### src/rtl/instr_fetch_stage_if.sv
// Instruction-memory read bus between the fetch stage (master) and a combinational memory (slave).
interface instr_fetch_stage_if;
  logic [31:0] imem_addr;
  logic [31:0] imem_instr;

  modport master (output imem_addr, input  imem_instr);
  modport slave  (input  imem_addr, output imem_instr);
endinterface

### src/rtl/instr_fetch_stage.sv
// Fetch stage: drives the instruction memory from the PC and fills the IF/ID register.
// Optional feature macro FETCH_COUNT_EN adds a saturating fetch_count_o counter.
module instr_fetch_stage #(
  parameter logic [31:0] RESET_PC   = 32'h0000_0000,
  parameter int unsigned IMEM_WORDS = 64
) (
  input  logic                       clk,
  input  logic                       reset,
  instr_fetch_stage_if.master        imem,
  input  logic                       boot_done_i,
  input  logic                       stall_i,
  input  logic                       flush_i,
  input  logic                       branch_taken_i,
  input  logic [31:0]                branch_target_i,
  output logic [31:0]                if_pc_o,
  output logic [31:0]                if_instr_o,
  output logic                       if_valid_o,
  output logic                       halted_o,
  output logic                       misalign_o
`ifdef FETCH_COUNT_EN
  ,
  output logic [31:0]                fetch_count_o
`endif
);

  typedef enum logic [1:0] {BOOT, RUN, HALT} state_e;

  localparam logic [31:0] PC_LIMIT = 32'(IMEM_WORDS * 4);

  state_e      state_q, state_d;
  logic [31:0] pc_q, pc_d;
  logic [31:0] if_pc_q, if_pc_d;
  logic [31:0] if_instr_q, if_instr_d;
  logic        if_valid_q, if_valid_d;
  logic        halted_q, halted_d;
  logic        misalign_q, misalign_d;
  logic        capture_new;

  logic [31:0] redirect_pc;
  logic        redirect_misalign;

  assign redirect_pc       = {branch_target_i[31:2], 2'b00};
  assign redirect_misalign = |branch_target_i[1:0];

  // NOTE: every always_comb output is given a hold/default value first so no path can infer a latch.
  always_comb begin
    state_d     = state_q;
    pc_d        = pc_q;
    if_pc_d     = if_pc_q;
    if_instr_d  = if_instr_q;
    if_valid_d  = if_valid_q;
    halted_d    = halted_q;
    misalign_d  = 1'b0;
    capture_new = 1'b0;

    unique case (state_q)
      BOOT: begin
        if_valid_d = 1'b0;
        if (boot_done_i) state_d = RUN;
      end
      RUN: begin
        if (branch_taken_i) begin
          pc_d       = redirect_pc;
          if_valid_d = 1'b0;
          misalign_d = redirect_misalign;
        end else if (stall_i) begin
          if (flush_i) if_valid_d = 1'b0;
        end else if (imem.imem_instr == 32'h0 || pc_q >= PC_LIMIT) begin
          // A zero word is unloaded or terminator memory; past the end nothing valid can be read.
          state_d    = HALT;
          halted_d   = 1'b1;
          if_valid_d = 1'b0;
        end else begin
          if_pc_d     = pc_q;
          if_instr_d  = imem.imem_instr;
          if_valid_d  = !flush_i;
          capture_new = !flush_i;
          pc_d        = pc_q + 32'd4;
        end
      end
      HALT: begin
        if_valid_d = 1'b0;
        // A branch resolved after the halt restarts fetch at its target.
        if (branch_taken_i) begin
          pc_d       = redirect_pc;
          misalign_d = redirect_misalign;
          state_d    = RUN;
          halted_d   = 1'b0;
        end
      end
      default: state_d = BOOT;
    endcase
  end

`ifdef FETCH_COUNT_EN
  logic [31:0] fetch_count_q, fetch_count_d;

  always_comb begin
    fetch_count_d = fetch_count_q;
    if (capture_new && fetch_count_q != 32'hFFFF_FFFF) fetch_count_d = fetch_count_q + 32'd1;
  end

  assign fetch_count_o = fetch_count_q;
`endif

  // NOTE: sequential state uses non-blocking assignments so every flop samples pre-edge values.
  always_ff @(posedge clk or negedge reset) begin
    if (!reset) begin
      state_q       <= BOOT;
      pc_q          <= RESET_PC;
      if_pc_q       <= 32'h0;
      if_instr_q    <= 32'h0;
      if_valid_q    <= 1'b0;
      halted_q      <= 1'b0;
      misalign_q    <= 1'b0;
`ifdef FETCH_COUNT_EN
      fetch_count_q <= 32'h0;
`endif
    end else begin
      state_q       <= state_d;
      pc_q          <= pc_d;
      if_pc_q       <= if_pc_d;
      if_instr_q    <= if_instr_d;
      if_valid_q    <= if_valid_d;
      halted_q      <= halted_d;
      misalign_q    <= misalign_d;
`ifdef FETCH_COUNT_EN
      fetch_count_q <= fetch_count_d;
`endif
    end
  end

  assign imem.imem_addr = pc_q;
  assign if_pc_o        = if_pc_q;
  assign if_instr_o     = if_instr_q;
  assign if_valid_o     = if_valid_q;
  assign halted_o       = halted_q;
  assign misalign_o     = misalign_q;

endmodule

### src/flat_wrapper.sv
// flat-port wrapper written by rule: the top's interface ports become plain ports
module instr_fetch_stage_flat 
#(
  parameter logic [31:0] RESET_PC   = 32'h0000_0000,
  parameter int unsigned IMEM_WORDS = 64
)
  (clk, reset, boot_done_i, stall_i, flush_i, branch_taken_i, branch_target_i, if_pc_o, if_instr_o, if_valid_o, halted_o, misalign_o, imem_imem_addr, imem_imem_instr);
  instr_fetch_stage_if imem_i ();
  input  logic clk;
  input  logic reset;
  input  logic boot_done_i;
  input  logic stall_i;
  input  logic flush_i;
  input  logic branch_taken_i;
  input  logic [31:0] branch_target_i;
  output logic [31:0] if_pc_o;
  output logic [31:0] if_instr_o;
  output logic if_valid_o;
  output logic halted_o;
  output logic misalign_o;
  output wire logic [$bits(imem_i.imem_addr)-1:0] imem_imem_addr;
  input wire logic [$bits(imem_i.imem_instr)-1:0] imem_imem_instr;
  assign imem_imem_addr = imem_i.imem_addr;
  assign imem_i.imem_instr = imem_imem_instr;
  instr_fetch_stage #(.RESET_PC(RESET_PC), .IMEM_WORDS(IMEM_WORDS)) u_core (.clk(clk), .reset(reset), .imem(imem_i), .boot_done_i(boot_done_i), .stall_i(stall_i), .flush_i(flush_i), .branch_taken_i(branch_taken_i), .branch_target_i(branch_target_i), .if_pc_o(if_pc_o), .if_instr_o(if_instr_o), .if_valid_o(if_valid_o), .halted_o(halted_o), .misalign_o(misalign_o));
endmodule
### config.mk
export PLATFORM = asap7
export DESIGN_NAME = instr_fetch_stage_flat
export DESIGN_NICKNAME = d
export VERILOG_FILES = /design/src/rtl/instr_fetch_stage_if.sv /design/src/rtl/instr_fetch_stage.sv /design/src/flat_wrapper.sv
export SDC_FILE = /design/constraint.sdc
export NUM_CORES = 1
export LEC_CHECK = 0
export ABC_AREA = 1
export CAP_MARGIN = 10
export CORE_UTILIZATION = 55
export CORNER = TC
export CTS_CLUSTER_SIZE = 24
export DETAILED_ROUTE_END_ITERATION = 10
export DONT_BUFFER_PORTS = 1
export PLACE_DENSITY = 0.73
export SLEW_MARGIN = 5
export SYNTH_ARGS = -nofsm -noshare
export SYNTH_HDL_FRONTEND = slang
export SYNTH_SLANG_ARGS = --single-unit
### constraint.sdc
# times in ps, capacitances in fF
create_clock -name clk -period 418 [get_ports clk]
set_clock_uncertainty 15 [all_clocks]
set_input_delay 20.9 -clock clk [delete_from_list [all_inputs] [get_ports clk]]
set_output_delay 20.9 -clock clk [all_outputs]
set_load 2 [all_outputs]
Yosys cells after proc, flatten, opt, wreduce, memory -nomap -nowiden
Cells that the tools add are included.
W data, S select, Z words.
- register bits after elaboration: 101
- input port bits: 70
- output and inout bits: 99
- logic and storage cells: 59
- add/subtract/negate cells: 1
- order comparisons: 1
- equal/unequal tests: 10
- mux-type cells: 23
- bitwise logic cells: 3
- reductions and logical operators: 14
- operator list (cell ; number):
    $mux W32 ; 4
    $pmux W32 S2 ; 1
    $add A32 B3 Y32 const B ; 1
    $ge A32 B9 Y1 const B ; 1
    $logic_not A32 Y1 ; 1
    $mux W1 ; 10
    $mux W2 ; 5
    $reduce_and A5 Y1 ; 2
    $ne A2 B2 Y1 const B ; 4
    $reduce_and A4 Y1 ; 2
    $ne A3 B3 Y1 const B ; 2
    $pmux W2 S3 ; 1
    $reduce_or A2 Y1 ; 3
    $ne A4 B4 Y1 const B ; 1
    $pmux W1 S2 ; 2
    $reduce_bool A2 Y1 ; 2
    $not A1 Y1 ; 3
    $eq A2 B1 Y1 const B ; 1
    $eq A2 B2 Y1 const B ; 1
    $logic_not A2 Y1 ; 1
    $ne A2 B1 Y1 const B ; 1
    $reduce_and A2 Y1 ; 1
    $logic_not A1 Y1 ; 1
    $logic_or A1 B1 Y1 ; 1

Logic depth before layout (Yosys ltp)
Gate-level depths: netlist of run 1.
- depth in word-level cells: 6
- gate-level depth with buffers: 10
- gate-level depth less buffers: 9

Least setup slack after synthesis of run 1
No wires, ideal clock.
- path type: reg2reg
- from: register u_core.pc_q[16] (netlist: u_core.imem.imem_addr[16])
- to: register u_core.if_pc_q[13] (netlist: u_core.if_pc_o[13])
- library setup time: 18.5 ps
- data arrival time: 275.9 ps
- data required time: 384.5 ps
- setup slack: 108.6 ps
- stages on the path, launching flop included: 11
- period minus slack after synthesis: 309.4 ps
- cells stage by stage: DFFASRHQNx1 -> NAND2x2 -> NOR2x2 -> NAND2x2 -> NOR3x2 -> OAI21x1 -> INVx2 -> NAND2x2 -> BUFx6f -> BUFx12f -> AND2x4
- longest elaborated chain between the ends: 4
- ends and longest elaborated chain (element ; line ; source):
    start, declared ; instr_fetch_stage.sv:31 ; logic [31:0] pc_q, pc_d;
    start signal, assigned ; instr_fetch_stage.sv:121 ; pc_q <= pc_d;
    $ge A32 B9 Y1 ; instr_fetch_stage.sv:68 ; end else if (imem.imem_instr == 32'h0 || pc_q >= PC_LIMIT) begin
    $logic_or A1 B1 Y1 ; instr_fetch_stage.sv:68 ;
    $not A1 Y1 (no line) ; -- ;
    $reduce_and A4 Y1 (no line) ; -- ;
    end signal, assigned ; instr_fetch_stage.sv:122 ; if_pc_q <= if_pc_d;
    end, declared ; instr_fetch_stage.sv:32 ; logic [31:0] if_pc_q, if_pc_d;
Every way passes these cells.
A chain may end at the register's enable or synchronous reset.

Worst setup path in the final report of run 1
- from: register u_core.pc_q[16] (netlist: u_core.imem.imem_addr[16])
- to: register u_core.if_instr_q[23] (netlist: u_core.if_instr_o[23])
- longest elaborated chain between the ends: 4
- ends and longest elaborated chain (element ; line ; source):
    $ge A32 B9 Y1 ; instr_fetch_stage.sv:68 ;
    $logic_or A1 B1 Y1 ; instr_fetch_stage.sv:68 ;
    $not A1 Y1 (no line) ; -- ;
    $reduce_and A4 Y1 (no line) ; -- ;
    end signal, assigned ; instr_fetch_stage.sv:123 ; if_instr_q <= if_instr_d;
    end, declared ; instr_fetch_stage.sv:33 ; logic [31:0] if_instr_q, if_instr_d;
Every way passes these cells.

==> flow_summary.yaml, run 1 <==
final_layout:
  area_growth_pct: 30.37
  final_nets: 961
  antenna_cells: 0
  final_area_um2: 102.7
  drive_above_1_share: 0.3694
yosys:
  yosysSeqAreaShare: 0.4668
  synth.most_common_cell: "INVx1"
  synthDistinctLibCells: 29
  synth_area_leaders: "DFFASRHQNx1 (47%), NOR2x1 (7.0%), AO21x1 (5.9%)"
  ys_warn_count: 1
  ys_seq_elements: 97
  async_flop_share: 1.000
  synth_ff_type: "DFFASRHQNx1"
  yosysTopAreaCellShare: 0.4668
  avgSynthCellArea_um2: 0.1372
  syn_inst: 574
  synth_commonest_cells: "INVx1 (103), DFFASRHQNx1 (97), NOR2x1 (63), AO21x1 (53)"
  yosysTopAreaCell: "DFFASRHQNx1"
  syn_area_um2: 78.78
clock_tree:
  root_buffer: "BUFx4"
  cts-buffers-inserted: 9
  cts_sinks: 97
  ctsHoldBuffers: 153
  clk_latency_ps: 68
  clk_pin_slew_ps: 32
  htreeDepth: 3
  cts_setup_buffers: 0
  tritoncts: "done"
  clockBufferDepth: 2
floorplan:
  start_util: 0.5556
  die_area_um2: 195.1
  fp.dieW_um: 13.97
  core_area_um2: 141.8
  ios: 169
  die_h_um: 13.97
  num_rows: 44
sta:
  hold-worst-slack_ps: 3.078
  fin_setup_tns_ps: 0
  worst_slack_ps: 46.51
  drv_slew: 0
  max_clock_freq_mhz: 2692
  hold_violations: 0
  worst_pin_slew_ps: 154.4
  relSlewSlack: 0.5174
  period_needed_ps: 371.5
  rsz0062_at_grt: "false"
  setup_viol: 0
  fin_crit_sh: 0.8887
placed_design:
  gp_congestion: 0.5702
  placed_area_um2: 84.05
  place_ws_ps: 82.13
  hpwl_um: 1143
  numPortBuffers: 0
detailed_routing:
  viasPerCell: 6.306
  drt_pass1_iterations: 4
  wl_per_cell_um: 1.834
  m2Wirelength_um: 518
  m4_wirelength_um: 249
  vias: 6205
  drt_iter0_markers: 101
  wirelength_um: 1805
  postRouteAntennaNets: 0
  dr_wl_m3_um: 925
  drc: 0
global_route:
  grt_pass1_vias: 5674
  grt_max_degree: 98
  grt_pass1_wl_um: 2706
  grt_usage: 0.1084
  grt-ovfl-total: 0
status:
  status: "completed"
power:
  power.density_nw_per_um2: 8894
  p_leak_nw: 75.90
  finalPower_mw: 0.9134
  ir_worst_vdd_uv: 3865
setup_path:
  r2r_start: "u_core.imem.imem_addr[16]"
  worstPathRequired_ps: 453
  worstPathArrival_ps: 406
  crit_end: "u_core.if_instr_o[23]"
  cp_top_family: "buffers and inverters"
  crit_path_start: "u_core.imem.imem_addr[16]"
  crit_type: "reg2reg"
  crit_fanout: 32
  cp-start-kind: "flip-flop"
  reg2reg_slack_ps: 47
  slowest_delay_ps: 86
  slowest_stage: "DFFASRHQNx1"
  end_kind: "flip-flop"
  r2r_cells: 11
  critical_path_depth: 11
  path_cells: "NAND2x2, NOR2x2, NAND2x2, NOR3x2, OAI21x1, INVx2, BUFx3, AND3x1, BUFx2, AO21x1, BUFx2"
  r2r_end: "u_core.if_instr_o[23]"
  critPathBufInv: 4
min_path:
  hp-class: "in2reg"
job:
  drv_cap: 0
[sequential cells by signal (all words and copies together) (netlist names)]
name and count:
u_core.imem.imem_addr 30, u_core.misalign_o 1, u_core.state_q 2, u_core.if_pc_o 30
u_core.if_instr_o 32, u_core.halted_o 1, u_core.if_valid_o 1
[per-layer routing]
| layer | part of all wire | up-vias | track usage |
|---|---|---|---|
| M1 | - | 2303 | - |
| M2 | 0.29 | 3217 | 0.2128 |
| M3 | 0.51 | 556 | 0.2279 |
| M4 | 0.14 | 129 | 0.04698 |
| M5 | 0.061 | 0 | 0.04244 |
| M6 | 0 | 0 | 0 |
| M7 | 0 | - | 0 |
[cells in the final DEF, fill, tap and decap left out, drive strengths merged, types with 2 or more instances in the layout]
cell,count
BUF,247
OAI21,17
AND4,3
OR3,2
AOI21,30
AO21,53
OA21,10
AND3,36
DFFASRHQN,97
INV,110
XOR2,6
TIEHI,97
NAND2,44
NOR3,18
NOR2,68
TIELO,4
AND2,47
OR4,3
[worst min-delay path by stage]
stage | start | endpoint | cells after the start
final | branch_target_i[23] | u_core.imem.imem_addr[23] | 6
after floorplan | reset | u_core.halted_o | 0
after detailed placement | reset | u_core.if_instr_o[10] | 0
after global placement | reset | u_core.if_instr_o[11] | 0
after global routing | imem_imem_instr[6] | u_core.if_instr_o[6] | 5
after CTS | branch_target_i[0] | u_core.misalign_o | 2
[logic make-up after synthesis]
kind of cell / share of synthesized area
AOI/OAI and AO/OA: 0.1449
xor gates and xnor gates: 0.01222
buffers and inverters: 0.09180
DFF: 0.4668
other: 0.001110
and+or+nand+nor: 0.2832
[metrics by stage]
stage          std cells  utilization
2_1_floorplan        673            -
3_3_place_gp         741       0.5929
3_5_place_dp         741       0.5929
4_1_cts              910       0.6863
5_1_grt              984       0.7244
6_report             984       0.7244
[worst register-to-register path: cells and delay by family (launching register included)]
kind            cells  stage delay (ps)
compound gates      2               38
flops               1               86
buf+inv             4              103
simple gates        5              113
[where the power goes]
group / switching [mW] / leakage (nW) / internal (mW)
Clock: 0.0961 / 2.04 / 0.0600
Sequential: 0.0524 / 15.0 / 0.262
Combinational: 0.260 / 58.9 / 0.183
Total: 0.409 / 75.9 / 0.505
[final cells by class]
cell class                 instances  area [um^2]
clock inverter                     4       0.6269
multi-input combinational        340        34.69
tap                               88        2.566
clock buffer                      12        1.268
tie                              101        4.418
inverter                         107        4.739
sequential                        97        36.77
fill                             646        39.07
timing repair buffer             235        17.63
Note: power is estimated with default switching activity, not from simulation.
==> run 2, diff against run 1 <==
Settings changed: MAX_ROUTING_LAYER set to M5.
==> run 2 against run 1 <==
  * Sequential cell count unchanged
  * Design area up 0.45%
  * Die area unchanged
  * First-iteration DRC count up 15%
==> flow_summary.yaml, run 2 (synthesized netlist as in run 1, its figures left out) <==
status:
  status: "completed"
floorplan:
  num_rows: 44
  die_area_um2: 195.1
  core_area_um2: 141.8
  ios: 169
  start_util: 0.5556
  die_h_um: 13.97
  fp.dieW_um: 13.97
setup_path:
  path_cells: "NAND2x1, NOR2x1, NAND2x2, NOR3x2, OAI21x1, INVx2, BUFx3, AND3x1, BUFx2, AO21x1, BUFx2"
  r2r_cells: 11
  critPathBufInv: 4
  r2r_start: "u_core.imem.imem_addr[8]"
  cp-start-kind: "flip-flop"
  worstPathRequired_ps: 453
  slowest_delay_ps: 79
  slowest_stage: "DFFASRHQNx1"
  crit_fanout: 32
  end_kind: "flip-flop"
  r2r_end: "u_core.if_instr_o[23]"
  reg2reg_slack_ps: 43
  crit_top_cell: "BUFx2"
  cp_top_family: "simple AND/OR/NAND/NOR gates"
  crit_type: "reg2reg"
  worstPathArrival_ps: 409
min_path:
  hp-class: "in2async"
detailed_routing:
  drt_iter0_markers: 116
  wl_per_cell_um: 1.859
  viasPerCell: 6.356
  vias: 6286
  drc: 0
  drt_pass1_iterations: 4
  postRouteAntennaNets: 0
  wirelength_um: 1839
global_route:
  grt_pass1_wl_um: 2692
  grt_max_degree: 98
  grt-ovfl-total: 0
  grt_pass1_vias: 5524
  grt_usage: 0.1414
sta:
  hold-worst-slack_ps: 1.899
  drv_slew: 0
  max_clock_freq_mhz: 2669
  fin_crit_sh: 0.8964
  period_needed_ps: 374.7
  relSlewSlack: 0.5479
  setup_viol: 0
  worst_pin_slew_ps: 144.7
  rsz0062_at_grt: "false"
  hold_violations: 0
  worst_slack_ps: 43.29
  fin_setup_tns_ps: 0
final_layout:
  most-common-layout-cells: "BUFx2 (231), INVx1 (103), DFFASRHQNx1 (97), TIEHIx1 (97), NOR2x1 (63)"
  utilization: 0.7277
  final_common_cell: "BUFx2"
  largest_reg_flops: 32
  area_growth_pct: 30.96
  final_cells: 989
  final_area_um2: 103.2
  antenna_cells: 0
  drive_above_1_share: 0.3729
  final_nets: 967
clock_tree:
  tritoncts: "done"
  cts-buffers-inserted: 9
  htreeDepth: 3
  cts_sinks: 97
  root_buffer: "BUFx4"
  clk_latency_ps: 67
  cts_setup_buffers: 0
  clk_pin_slew_ps: 31
  ctsHoldBuffers: 153
  clockBufferDepth: 2
placed_design:
  dp.cells: 741
  placed_area_um2: 84.05
  hpwl_um: 1139
  place_ws_ps: 81.84
  gp_congestion: 0.6272
  numPortBuffers: 0
job:
  drv_cap: 0
power:
  finalPower_mw: 0.9190
  power.density_nw_per_um2: 8908
  p_leak_nw: 76.41
  ir_worst_vdd_uv: 2969
-- run 2: worst register-to-register path, delay by kind of cell, from the launching register on --
family                 cells  stage delay (ps)
AND/OR/NAND/NOR            5              124
flip-flops                 1               79
buffers and inverters      4              102
AO/OA/AOI/OAI              2               38
-- run 2: per-layer routing --
layer	up-vias	wire, um	global-route usage
M4	117	239	0.04248
M1	2314	-	-
M7	-	0	-
M5	0	109	0.03924
M2	3312	546	0.2273
M3	543	944	0.2230
M6	0	0	-
-- run 2: worst max-delay path by stage --
stage / from / end / depth (start not counted) / slack (ps)
final: u_core.imem.imem_addr[8] / u_core.if_instr_o[23] / 11 / 43
after CTS: u_core.imem.imem_addr[8] / u_core.if_instr_o[1] / 11 / 58
after detailed placement: u_core.imem.imem_addr[9] / u_core.if_pc_o[31] / 9 / 82
after floorplan: u_core.imem.imem_addr[16] / u_core.if_pc_o[13] / 10 / 109
after global placement: u_core.imem.imem_addr[9] / u_core.imem.imem_addr[18] / 10 / 88
after global routing: u_core.imem.imem_addr[8] / u_core.if_instr_o[22] / 11 / 37
-- run 2: final cells by class --
class,instances,area (um^2)
repair buffers,241,18.06
multi-input cells,340,34.69
tie cells,101,4.418
inverters,107,4.739
well taps,88,2.566
flip-flops and latches,97,36.77
fillers,664,38.61
clock inverters,4,0.6269
clock buffers,11,1.298
-- run 2: where the power goes --
group | leakage, nW | internal [mW] | switching (mW) | total, mW
sequential | 15.0 | 0.262 | 0.0524 | 0.314
combinational | 59.3 | 0.183 | 0.261 | 0.445
clock | 2.15 | 0.0634 | 0.0966 | 0.160
==> run 3, diff against run 2 <==
Settings changed: ABC_AREA 1 to unset.
==> run 3 against run 2 <==
  * The flow now finishes with violations (negative hold slack)
  * Utilization grew 2.1 points
  * Synthesized cell count shrank 19%
  * Sequential share of layout area grew 5.8 points
  * Non-clock buffer count shrank 27
  * Critical endpoint is now u_core.if_instr_o[18]
==> flow_summary.yaml, run 3 <==
setup_path:
  cp-start-kind: "flip-flop"
  slowest_stage: "DFFASRHQNx1"
  r2r_end: "u_core.if_instr_o[18]"
  crit_fanout: 49
  r2r_start: "u_core.imem.imem_addr[8]"
  worstPathRequired_ps: 450
  path_cells: "AND4x1, AND5x1, AND3x1, AND3x1, BUFx6f, AND2x2, BUFx2, AO21x1, BUFx2"
  r2r_cells: 9
  worstPathArrival_ps: 446
  reg2reg_slack_ps: 5
  end_kind: "flip-flop"
  crit_type: "reg2reg"
  slowest_delay_ps: 80
floorplan:
  die_h_um: 12.99
  num_rows: 40
  die_area_um2: 168.8
  core_area_um2: 118.4
  ios: 169
  start_util: 0.5613
  fp.dieW_um: 12.99
yosys:
  ys_warn_count: 1
  synth_ff_type: "DFFASRHQNx1"
  synth_area_leaders: "DFFASRHQNx1 (55%), AO21x1 (7.1%), INVx1 (6.7%)"
  yosysTopAreaCell: "DFFASRHQNx1"
  synth.most_common_cell: "INVx1"
  yosysSeqAreaShare: 0.5533
  synth_commonest_cells: "INVx1 (102), DFFASRHQNx1 (97), AO21x1 (54), AND2x2 (37), NOR2x1 (31)"
  syn_area_um2: 66.46
  async_flop_share: 1.000
  syn_inst: 464
  yosysTopAreaCellShare: 0.5533
  avgSynthCellArea_um2: 0.1432
  ys_seq_elements: 97
  synthDistinctLibCells: 31
clock_tree:
  clockBufferDepth: 2
  htreeDepth: 3
  cts_sinks: 97
  tritoncts: "done"
  clk_latency_ps: 65
  cts-buffers-inserted: 9
  root_buffer: "BUFx4"
  clk_pin_slew_ps: 28
sta:
  drv_slew: 0
  relSlewSlack: 0.3991
  fin_setup_tns_ps: 0
  hold_violations: 6
  period_needed_ps: 413.1
  hold-worst-slack_ps: -5.535
  worst_pin_slew_ps: 192.3
  setup_viol: 0
  max_clock_freq_mhz: 2421
  fin_crit_sh: 0.9883
  rsz0062_at_grt: "false"
  worst_slack_ps: 4.887
power:
  p_leak_nw: 69.30
  ir_worst_vdd_uv: 3726
  finalPower_mw: 0.7588
  power.density_nw_per_um2: 8557
placed_design:
  place_ws_ps: 49.41
  numPortBuffers: 0
  hpwl_um: 1023
  placed_area_um2: 71.38
  dp.cells: 620
  gp_congestion: 0.6125
detailed_routing:
  wl_per_cell_um: 1.959
  drt_pass1_iterations: 4
  drt_iter0_markers: 140
  vias: 5521
  drc: 0
  viasPerCell: 6.534
  wirelength_um: 1655
  postRouteAntennaNets: 0
global_route:
  grtUsagem3: 0.2159
  grt_busiest_layer: "M2"
  grt_usage: 0.1461
  grt.m2_usage: 0.2471
  grt_pass1_wl_um: 2394
  grt_pass1_vias: 4945
  grt_max_degree: 98
  grt-ovfl-total: 0
  grtUsagem4: 0.04235
final_layout:
  utilization: 0.7490
  final_cells: 845
  final_area_um2: 88.68
  antenna_cells: 0
  area_growth_pct: 33.44
  final_common_cell: "BUFx2"
  final_nets: 830
  most-common-layout-cells: "BUFx2 (209), INVx1 (102), DFFASRHQNx1 (97), TIEHIx1 (97), AO21x1 (54)"
  fill_cells: 544
  largest_reg_flops: 32
  drive_above_1_share: 0.3935
min_path:
  hp-class: "in2async"
job:
  drv_cap: 0
status:
  violations: "negative hold slack"
  status: "finished with violations"
run 3: changes by cell type after synthesis, moves of 7 or more:
cell,previous run,this run
AND3x1,36,10
AND2x4,10,0
OAI21x1,17,2
NOR2x1,63,31
AOI21x1,30,5
AND4x1,3,17
NOR3x1,17,0
OA21x2,10,18
OR4x1,3,10
NAND2x1,37,8
run 3: final cells by class:
type                    instances  area, um^2  share of cell area
flip-flops and latches         97       36.77              0.4147
multi-input cells             235       22.85              0.2576
repair buffers                214       15.99              0.1804
inverters                     102       4.461             0.05031
tie cells                     101       4.418             0.04982
well taps                      80       2.333             0.02631
clock buffers                  15       1.764             0.01989
clock inverters                 1     0.08748           0.0009865
run 3: cells by family (layout without fill, tap and decap cells):
kind of cell | after synthesis | after routing | share of synthesized area
and+or+nand+nor | 130 | 130 | 0.1814
buffers and inverters | 130 | 332 | 0.1016
AOI/OAI and AO/OA | 104 | 104 | 0.1599
DFF | 97 | 97 | 0.5533
other | 2 | 101 | 0.001316
xor gates and xnor gates | 1 | 1 | 0.002413
run 3: critical path, delay by kind of cell, from the launching register on:
kind | cells | cell delay (ps)
simple gates | 5 | 182
compound gates | 1 | 15
flops | 1 | 80
buf+inv | 3 | 71
run 3: worst max path at each step:
stage | start | end | slack (ps) | cells past startpoint
5_1_grt | u_core.imem.imem_addr[8] | u_core.if_instr_o[18] | 0.3 | 9
6_report | u_core.imem.imem_addr[8] | u_core.if_instr_o[18] | 5 | 9
3_3_place_gp | u_core.state_q[1] | u_core.imem.imem_addr[3] | 55 | 6
2_1_floorplan | u_core.state_q[1] | u_core.imem.imem_addr[8] | 78 | 8
4_1_cts | u_core.imem.imem_addr[8] | u_core.if_instr_o[18] | 25 | 9
3_5_place_dp | u_core.state_q[1] | u_core.imem.imem_addr[3] | 49 | 6
run 3: power breakdown:
part	internal (mW)	switching, mW
Sequential	0.270	0.0487
Combinational	0.129	0.150
Clock	0.0765	0.0849
run 3: layer usage:
metal  routed length [um]  vias to the layer above
M6                      0                        0
M1                      -                     1981
M5                    116                        0
M4                    257                      110
M2                    471                     2884
M7                      0                        -
M3                    809                      546
run 3: repair_timing:
item	CTS	global route
endpoints found under the setup margin	0	0
setup buffers	0	0
endpoints found under the hold margin	164	33
hold buffers	130	79
